<file path="src/rtl/video_reader_pkg.sv">
// Shared types and constants for the video frame reader.
package video_reader_pkg;

  localparam int ADDR_W = 24;
  localparam int DATA_W = 32;

  typedef enum logic [1:0] {
    IDLE  = 2'd0,
    READ  = 2'd1,
    DRAIN = 2'd2
  } state_t;

  // Bits needed to hold any count from 0 up to and including max_value.
  function automatic int cnt_width(input int max_value);
    return (max_value < 2) ? 1 : $clog2(max_value + 1);
  endfunction

endpackage

</file>
<file path="src/rtl/video_frame_reader_fifo.sv">
// Show-ahead pixel FIFO with a registered RAM read and a used-word count.
module video_frame_reader_fifo
  import video_reader_pkg::*;
#(
  parameter int DEPTH = 64,
  parameter int WIDTH = DATA_W
) (
  input  logic                   clk,
  input  logic                   reset,
  input  logic                   wr_en,
  input  logic [WIDTH-1:0]       wr_data,
  input  logic                   rd_en,
  output logic [WIDTH-1:0]       rd_data,
  output logic                   valid,
  output logic [$clog2(DEPTH):0] used
);

  localparam int PTR_W  = $clog2(DEPTH);
  localparam int USED_W = PTR_W + 1;

  logic [WIDTH-1:0]  mem [DEPTH];
  logic [WIDTH-1:0]  head_reg;
  logic [PTR_W-1:0]  wr_ptr_reg;
  logic [PTR_W-1:0]  rd_ptr_reg;
  logic [PTR_W-1:0]  rd_ptr_next;
  logic [USED_W-1:0] used_reg;
  logic              push;
  logic              pop;

  assign push        = wr_en && (used_reg != USED_W'(DEPTH));
  assign pop         = rd_en && (used_reg != '0);
  assign rd_ptr_next = rd_ptr_reg + PTR_W'(pop);

  always_ff @(posedge clk) begin
    if (push) mem[wr_ptr_reg] <= wr_data;
  end

  // The head register prefetches the entry at the next read pointer; a write
  // landing on that very slot is forwarded so it is visible one cycle later.
  always_ff @(posedge clk) begin
    if (push && (wr_ptr_reg == rd_ptr_next)) head_reg <= wr_data;
    else                                     head_reg <= mem[rd_ptr_next];
  end

  always_ff @(posedge clk) begin
    if (reset) begin
      wr_ptr_reg <= '0;
      rd_ptr_reg <= '0;
      used_reg   <= '0;
    end else begin
      if (push) wr_ptr_reg <= wr_ptr_reg + PTR_W'(1);
      rd_ptr_reg <= rd_ptr_next;
      case ({push, pop})
        2'b10:   used_reg <= used_reg + USED_W'(1);
        2'b01:   used_reg <= used_reg - USED_W'(1);
        default: used_reg <= used_reg;
      endcase
    end
  end

  assign rd_data = head_reg;
  assign valid   = (used_reg != '0);
  assign used    = used_reg;

endmodule

</file>
<file path="src/rtl/video_frame_reader.sv">
// Reads one frame of words over an Avalon pipelined master into a pixel stream.
// Define VIDEO_READER_UNDERFLOW_CNT_EN to build the stream-starvation counter.
module video_frame_reader
  import video_reader_pkg::*;
#(
  parameter int FRAME_WORDS = 76800,
  parameter int FIFO_DEPTH  = 64,
  parameter int MAX_PENDING = 16
) (
  input  logic              clk,
  input  logic              reset,
  input  logic              start,
  input  logic [ADDR_W-1:0] base_addr,
  output logic              busy,
  output logic              done,
  output logic [ADDR_W-1:0] master_address,
  output logic              master_read,
  input  logic              master_waitrequest,
  input  logic [DATA_W-1:0] master_readdata,
  input  logic              master_readdatavalid,
  output logic [DATA_W-1:0] pix_data,
  output logic              pix_valid,
  input  logic              pix_ready,
  output logic              pix_sof,
  output logic              pix_eof,
  output logic [15:0]       underflow_cnt
);

  localparam int CNT_W  = cnt_width(FRAME_WORDS);
  localparam int PEND_W = cnt_width(MAX_PENDING);
  localparam int USED_W = $clog2(FIFO_DEPTH) + 1;
  localparam logic [CNT_W-1:0] LAST = CNT_W'(FRAME_WORDS - 1);

  state_t            state_reg;
  logic [ADDR_W-1:0] addr_reg;
  logic [CNT_W-1:0]  issue_cnt_reg;
  logic [CNT_W-1:0]  pop_cnt_reg;
  logic [PEND_W-1:0] pending_reg;
  logic              done_reg;
  logic [USED_W-1:0] fifo_used;
  logic [31:0]       credit_sum;
  logic              accept;
  logic              push;
  logic              pop;

  // Counting in-flight reads against FIFO space means every returned word has
  // a slot reserved. The sum cannot grow while a request stalls, so a request
  // once raised stays raised until it is accepted.
  assign credit_sum  = 32'(pending_reg) + 32'(fifo_used);
  assign master_read = (state_reg == READ)
                    && (credit_sum < 32'(FIFO_DEPTH))
                    && (32'(pending_reg) < 32'(MAX_PENDING));
  assign master_address = addr_reg;
  assign accept = master_read && !master_waitrequest;
  assign push   = master_readdatavalid && (state_reg != IDLE);
  assign pop    = pix_valid && pix_ready;
  assign busy   = (state_reg != IDLE);
  assign done   = done_reg;

  always_ff @(posedge clk) begin
    if (reset) begin
      state_reg     <= IDLE;
      addr_reg      <= '0;
      issue_cnt_reg <= '0;
      pop_cnt_reg   <= '0;
      done_reg      <= 1'b0;
    end else begin
      done_reg <= 1'b0;
      case (state_reg)
        IDLE: begin
          if (start) begin
            state_reg     <= READ;
            addr_reg      <= base_addr;
            issue_cnt_reg <= '0;
            pop_cnt_reg   <= '0;
          end
        end
        READ: begin
          if (accept) begin
            addr_reg      <= addr_reg + ADDR_W'(1);
            issue_cnt_reg <= issue_cnt_reg + CNT_W'(1);
            if (issue_cnt_reg == LAST) state_reg <= DRAIN;
          end
          if (pop) pop_cnt_reg <= pop_cnt_reg + CNT_W'(1);
        end
        DRAIN: begin
          if (pop) begin
            pop_cnt_reg <= pop_cnt_reg + CNT_W'(1);
            if (pop_cnt_reg == LAST) begin
              state_reg <= IDLE;
              done_reg  <= 1'b1;
            end
          end
        end
        default: state_reg <= IDLE;
      endcase
    end
  end

  always_ff @(posedge clk) begin
    if (reset) begin
      pending_reg <= '0;
    end else begin
      case ({accept, push && (pending_reg != '0)})
        2'b10:   pending_reg <= pending_reg + PEND_W'(1);
        2'b01:   pending_reg <= pending_reg - PEND_W'(1);
        default: pending_reg <= pending_reg;
      endcase
    end
  end

  video_frame_reader_fifo #(
    .DEPTH (FIFO_DEPTH),
    .WIDTH (DATA_W)
  ) fifo (
    .clk     (clk),
    .reset   (reset),
    .wr_en   (push),
    .wr_data (master_readdata),
    .rd_en   (pop),
    .rd_data (pix_data),
    .valid   (pix_valid),
    .used    (fifo_used)
  );

  assign pix_sof = pix_valid && busy && (pop_cnt_reg == '0);
  assign pix_eof = pix_valid && busy && (pop_cnt_reg == LAST);

`ifdef VIDEO_READER_UNDERFLOW_CNT_EN
  logic [15:0] underflow_reg;

  always_ff @(posedge clk) begin
    if (reset) begin
      underflow_reg <= '0;
    end else if ((state_reg == IDLE) && start) begin
      underflow_reg <= '0;
    end else if (busy && pix_ready && !pix_valid && (underflow_reg != 16'hFFFF)) begin
      underflow_reg <= underflow_reg + 16'd1;
    end
  end

  assign underflow_cnt = underflow_reg;
`else
  assign underflow_cnt = '0;
`endif

endmodule
</file>
<file path="config.mk">
export PLATFORM = ihp-sg13g2
export DESIGN_NAME = video_frame_reader
export DESIGN_NICKNAME = d
export VERILOG_FILES = /design/src/rtl/video_reader_pkg.sv /design/src/rtl/video_frame_reader_fifo.sv /design/src/rtl/video_frame_reader.sv
export SDC_FILE = /design/constraint.sdc
export NUM_CORES = 2
export LEC_CHECK = 0
export BUFFER_PORTS_ARGS = -buffer_cell sg13g2_buf_4
export CORE_MARGIN = 22
export CORE_UTILIZATION = 62
export CTS_CLUSTER_SIZE = 4
export DETAILED_ROUTE_END_ITERATION = 10
export PLACE_DENSITY = 0.86
export SKIP_LAST_GASP = 1
export SYNTH_ARGS = -nofsm -noshare
export SYNTH_HDL_FRONTEND = slang
export SYNTH_HIERARCHICAL = 1
export SYNTH_SLANG_ARGS = --single-unit
export TNS_END_PERCENT = 10
</file>
<file path="constraint.sdc">
create_clock -name clk -period 2.4 [get_ports clk]
set_input_delay 0.36 -clock clk [delete_from_list [all_inputs] [get_ports clk]]
set_output_delay 0.36 -clock clk [all_outputs]
set_load 0.01 [all_outputs]
</file>
* Word-level counts from Yosys, hierarchy flattened
Memory sizes are Yosys's and may differ from the RTL's. A register that Yosys moved wholly into a read port is not among the register bits.
Cells that the tools add are included.
** Word-level totals
- Bits in registers :: 85
- Memory bits (writable) :: 2048
- Bits of input ports :: 62
- Output and inout bits :: 78
- Logic and storage cells :: 84
- Memories :: 1
** Memories
- fifo.mem :: depth 64, bits a word 32, rd ports 1, clocked after memory_dff 1, wr ports 1, line video_frame_reader_fifo.sv:21 : logic [WIDTH-1:0] mem [DEPTH];
** Operators by class
- $add $sub $neg :: 10
- Order comparisons :: 2
- Equality and inequality tests :: 15
- Mux-type cells :: 19
- Bitwise operators :: 2
- Reduce and logical (&&, ||, !) cells :: 26
** Operators with widths (number)
- 17-bit case mux with 2 select lines :: 2
- 17-bit 2-to-1 mux :: 3
- 24-bit 2-to-1 mux :: 2
- 24-bit case mux with 2 select lines :: 1
- 17-bit by 1-bit adder with 17-bit output (second input constant) :: 2
- 17-bit == test (second input constant) :: 2
- 24-bit by 1-bit adder with 24-bit output (second input constant) :: 1
- 17-bit logical NOT :: 1
- 7-bit case mux with 2 select lines :: 1
- 1-bit logical AND :: 11
- 2-bit 2-to-1 mux :: 5
- 5-bit case mux with 2 select lines :: 1
- 2-bit nonzero test :: 5
- 5-bit by 7-bit adder with 8-bit output :: 1
- 8-bit by 7-bit < comparator with 1-bit output (second input constant) :: 1
- 7-bit by 1-bit adder with 7-bit output (second input constant) :: 1
- 7-bit inequality test (second input constant) :: 1
- 7-bit nonzero test :: 1
- 7-bit by 1-bit subtractor with 7-bit output (second input constant) :: 1
- 6-bit by 1-bit adder with 6-bit output :: 1
- 6-bit by 1-bit adder with 6-bit output (second input constant) :: 1
- 2-bit by 1-bit == test with 1-bit output (second input constant) :: 3
- 2-bit == test (second input constant) :: 3
- 2-bit by 1-bit inequality test with 1-bit output (second input constant) :: 3
- 14 further kinds :: 20

* Longest topological paths before layout
- Word-level depth :: 7
- Gate-level depth with buffers :: 15
- Mapped depth without buffers :: 10

* Modules after synthesis
Netlist, hierarchy kept.
** By module, submodules not included
- video_frame_reader_fifo :: times used 1, cells each 6234, area each 178330.0 um^2, sequential area each 101553.8 um^2
- video_frame_reader :: times used 1, cells each 508, area each 7590.9 um^2, sequential area each 3233.3 um^2

* Least setup slack after synthesis
Ideal clock, no wire load.
- Path type :: reg-to-reg
- Start :: register fifo.used_reg[3] (netlist: fifo/used[3])
- End :: register fifo.used_reg[6] (netlist: fifo/used[6])
- Setup time :: 0.126 ns
- Data arrival time :: 1.668 ns
- Required time :: 2.274 ns
- Setup slack :: 0.605 ns
- Cell stages (with the launch flop) :: 16
- Path buffers :: 6
- Clock period less this slack :: 1.795 ns
- Path through :: dfrbpq_1 > buf_8 > or4_1 > buf_2 > nor2_1 > inv_1 > and2_1 > buf_1 > buf_1 > o21ai_1 > buf_4 > or2_1 > buf_4 > mux2_1 > or3_1 > a21oi_1
** On the way
- Word-level cells in the longest chain between the ends :: 5
- Elaborated cells on any way between the ends :: 11
- Classes of those cells :: add/sub (2); eq/ne (3); mux (1); reduce/logical (5)
** RTL lines
- start: declaration :: line video_frame_reader_fifo.sv:26 : logic [USED_W-1:0] used_reg;
- start signal: assignment :: line video_frame_reader_fifo.sv:54 : 2'b10: used_reg <= used_reg + USED_W'(1);
- start signal: assignment :: line video_frame_reader_fifo.sv:55 : 2'b01: used_reg <= used_reg - USED_W'(1);
- start signal: assignment :: line video_frame_reader_fifo.sv:56 : default: used_reg <= used_reg;
- 7-bit nonzero test (*) :: line video_frame_reader_fifo.sv:62 : assign valid = (used_reg != '0);
- named net pix_valid :: line video_frame_reader.sv:22 : output logic pix_valid,
- 1-bit logical AND (*) :: line video_frame_reader.sv:56 : assign pop = pix_valid && pix_ready;
- named net pop :: line video_frame_reader.sv:44 : logic pop;
- 1-bit logical AND (*) :: line video_frame_reader_fifo.sv:31 : assign pop = rd_en && (used_reg != '0);
- 2-bit by 1-bit == test with 1-bit output or 2-bit == test (tied branches) :: line video_frame_reader_fifo.sv:53 : case ({push, pop})
- 7-bit case mux with 2 select lines or 2-bit nonzero test (tied branches)
Mark *: on every way through the listed nets, which the timed path passes. The rest lies on a longest branch.
A chain may end at the register's enable or synchronous reset.

==> metrics.md <==
| Metric | Value |
|---|---|
| Status | `complete, but fails checks` |
| Failing checks | `fanout limit, setup timing` |
| CTS clk-pin slew, worst paths | `20 ps` |
| Number of global-route vias before repair | `75,941` |
| Largest register by flop count | `fifo/mem` |
| Die Wd | `592 um` |
| GRT Overall Usage | `19.5%` |
| Rows | `144` |
| WL Metal2 | `284,000 um` |
| Vias | `82,380` |
| # fillers | `7,600` |
| Drt drc | `0` |
| Metal4 wire length | `103,000 um` |
| Slew HR | `79.3%` |
| Ys Warns | `4` |
| Tcrit/Tclk final | `119%` |
| Fin crit period | `2860 ps` |
| Pin count of the biggest net entering global routing | `17` |
| CTS buffer count | `680` |
| Post-DP Area | `0.203 mm^2` |
| Initial Util | `62.4%` |
| CTS sink count | `2,139` |
| WS Path Type | `register to output pin` |
| Number of tapcells | `0` |
| Final hold violations | `0` |
| Largest register FFs | `2,048` |
| Critical Path RT | `2040 ps` |
| DP Worst Slack | `-170 ps` |
| Cell area after synthesis | `0.186 mm^2` |
| Share of the yosys chip area belonging to registers | `56.4%` |
| CP endpoint kind | `output pin` |
| H-Tree Depth | `7` |
| Slowest CP cell | `a22oi_1` |
| Biggest cell delay along the critical path | `280 ps` |
| Area growth syn-to-layout | `31.5%` |
| Min-Delay Path Class | `input port to register` |
| Max-Cap Viols | `0` |
| Worst endpoint data arrival time | `2500 ps` |
| Gate Count Post-Synth | `6,742` |
| Post-Syn Area per Cell | `27.6 um^2` |
| WL final | `608,000 um` |
| Finished Cell Area | `0.245 mm^2` |
| Slew @ Worst Pin | `519 ps` |
| DR pass1 iterations | `5` |
| Metal3 wire length | `220,000 um` |
| Buffers on Ports | `123` |
| DP HPWL | `301,000 um` |
| Crit path max fanout | `8` |
| Pins Over Slew Limit | `0` |
| RSZ-0062 raised after global routing | `yes` |
| Power Density | `482 mW/mm^2` |
| Critical-path cell list | `buf_8 > buf_16 > buf_2 > buf_1 > mux4_1 > o21ai_1 > a21oi_2 > a22oi_1 > nor2_2 > buf_8 > buf_4` |
| Antenna-violating nets left | `0` |
| Layout Nets | `10,279` |
| Final GP Congestion | `0.496` |
| Clk Latency, worst-skew pair | `500 ps` |
| Routed wire per std cell | `58.9 um` |
| Leak pwr | `6120 nW` |
| Clock Path Buffers | `4` |
| Vias per cell | `7.98` |
| Pins over their fanout limit | `1` |
| Root Driver | `buf_16` |
| FF+latch count, synth | `2,139` |
| Global-route wire length before repair | `757,000 um` |
| Fmax | `350 MHz` |
| Worst setup margin | `-461 ps` |
| Die ar. | `0.350 mm^2` |
| Most frequent CP cell | `buf_8` |
| DRT iter0 DRCs | `10,027` |
| Distinct cell type count after synthesis | `43` |
| VDD IR max | `0.0163 V` |
| Worst clock skew | `24.2 ps` |
| Crit start category | `register` |
| CTS tree | `done` |
| Final setup fails | `262` |
| Core Region | `0.298 mm^2` |
| Grt total ovfl | `0` |
| Die Height | `592 um` |
| Fraction of layout cells with a size suffix above 1 | `16.5%` |
| Initial antenna violation count | `2` |
| IO Count | `140` |
==> layout by cell type, fill, tap and decap left out, drive strengths merged, types with 45 or more instances in the layout <==
cell type  synthesis  final
nand2            124    124
mux4             528    528
mux2            2164   2164
nor2             177    177
tiehi              2   2139
nor3              51     51
o21ai            132    132
a221oi            45     45
nand2b            62     62
a21oi            138    138
and2              53     53
dfrbpq          2139   2139
nand3             45     45
buf              812   2208
a22oi             65     65
==> per-stage QoR <==
step                      setup TNS (ps)  power (mW)  hold slack [ps]  cells  utilization, %
final                             -21230         118              118  10323            82.1
after detailed placement            -662        51.6              279   9371            68.2
after global placement              -471        51.5              279   9371            68.2
after global routing              -45110         119            -6.13  10321            82.1
after floorplan                        0        50.7              264   8894               -
after CTS                         -11470         115            0.793  10202            80.6
==> path summary, 6_finish.rpt <==
check	slack, ps	endpoint	depth (start not counted)	from
setup reg to reg	-160	fifo/mem[3][27]$_DFFE_PP_	9	state_reg[1]$_SDFFE_PP0P_
hold reg to reg	320	fifo/mem[59][17]$_DFFE_PP_	1	fifo/mem[59][17]$_DFFE_PP_
hold / removal	120	fifo/mem[40][3]$_DFFE_PP_	2	master_readdata[3]
setup / recovery	-460	pix_data[16]	11	register
==> routing by layer <==
metal / GRT usage [%] / vias to the layer above / part of all wire, %
Metal5: 0.0707 / - / 0.34
Metal4: 5.27 / 250 / 17
Metal3: 26.4 / 8591 / 36
Metal2: 49.1 / 41595 / 47
Metal1: - / 31944 / -
==> worst max-delay path: cells and delay by family, from the launching register on <==
kind,cells,cell delay (ps)
AO/OA/AOI/OAI,3,670
buffers and inverters,6,750
flip-flops,1,250
multiplexers,1,220
AND/OR/NAND/NOR,1,110
==> cell usage after synthesis (all sizes together) <==
cell,number,area (um^2)
mux2,2164,39300
dfrbpq,2139,105000
buf,812,11500
mux4,528,20100
nor2,177,1340
a21oi,138,1260
o21ai,132,1200
nand2,124,904
a22oi,65,705
nand2b,62,568
and2,53,481
nor3,51,506
a221oi,45,653
nand3,45,408
nor2b,41,376
inv,36,196
xnor2,22,319
nand4,21,229
xor2,17,247
nor4,15,196
or2,14,127
and4,12,176
a21o,7,88.9
and3,7,88.9
or3,7,88.9
or4,3,43.5
nand3b,2,25.4
tiehi,2,14.5
tielo,1,7.26
==> final cells by class <==
type	count	area [um^2]	share of cell area, %
inverter	36	203	0.0831
sequential	2139	105000	42.9
multi-input combinational	3752	70000	28.6
clock buffer	785	35600	14.6
timing repair buffer	1453	18300	7.48
antenna	2	10.9	0.00445
clock inverter	1	5.44	0.00223
tie	2155	15600	6.40
==> timing repair <==
action / CTS / global route
hold buffers: 28 / 2
endpoints found under the setup margin: 40 / 660
setup buffers: 18 / 119
endpoints found under the hold margin: 42 / 2
pin swaps: 29 / 99
resized for setup: 159 / 413
==> power breakdown <==
| part | switching, mW | internal (mW) | total (mW) |
|---|---|---|---|
| clock network | 18.4 | 47.4 | 65.7 |
| registers | 0.231 | 48.8 | 49.1 |
| logic | 1.97 | 1.03 | 2.99 |
| total | 20.6 | 97.2 | 118 |
==> logic make-up after synthesis <==
logic type	share of synthesized area (%)
other	0.0117
AND/OR/NAND/NOR	2.99
multiplexers	31.9
buffers and inverters	6.30
flip-flops	56.4
XOR/XNOR	0.304
AO/OA/AOI/OAI	2.10
(Power assumes the default switching activity.)
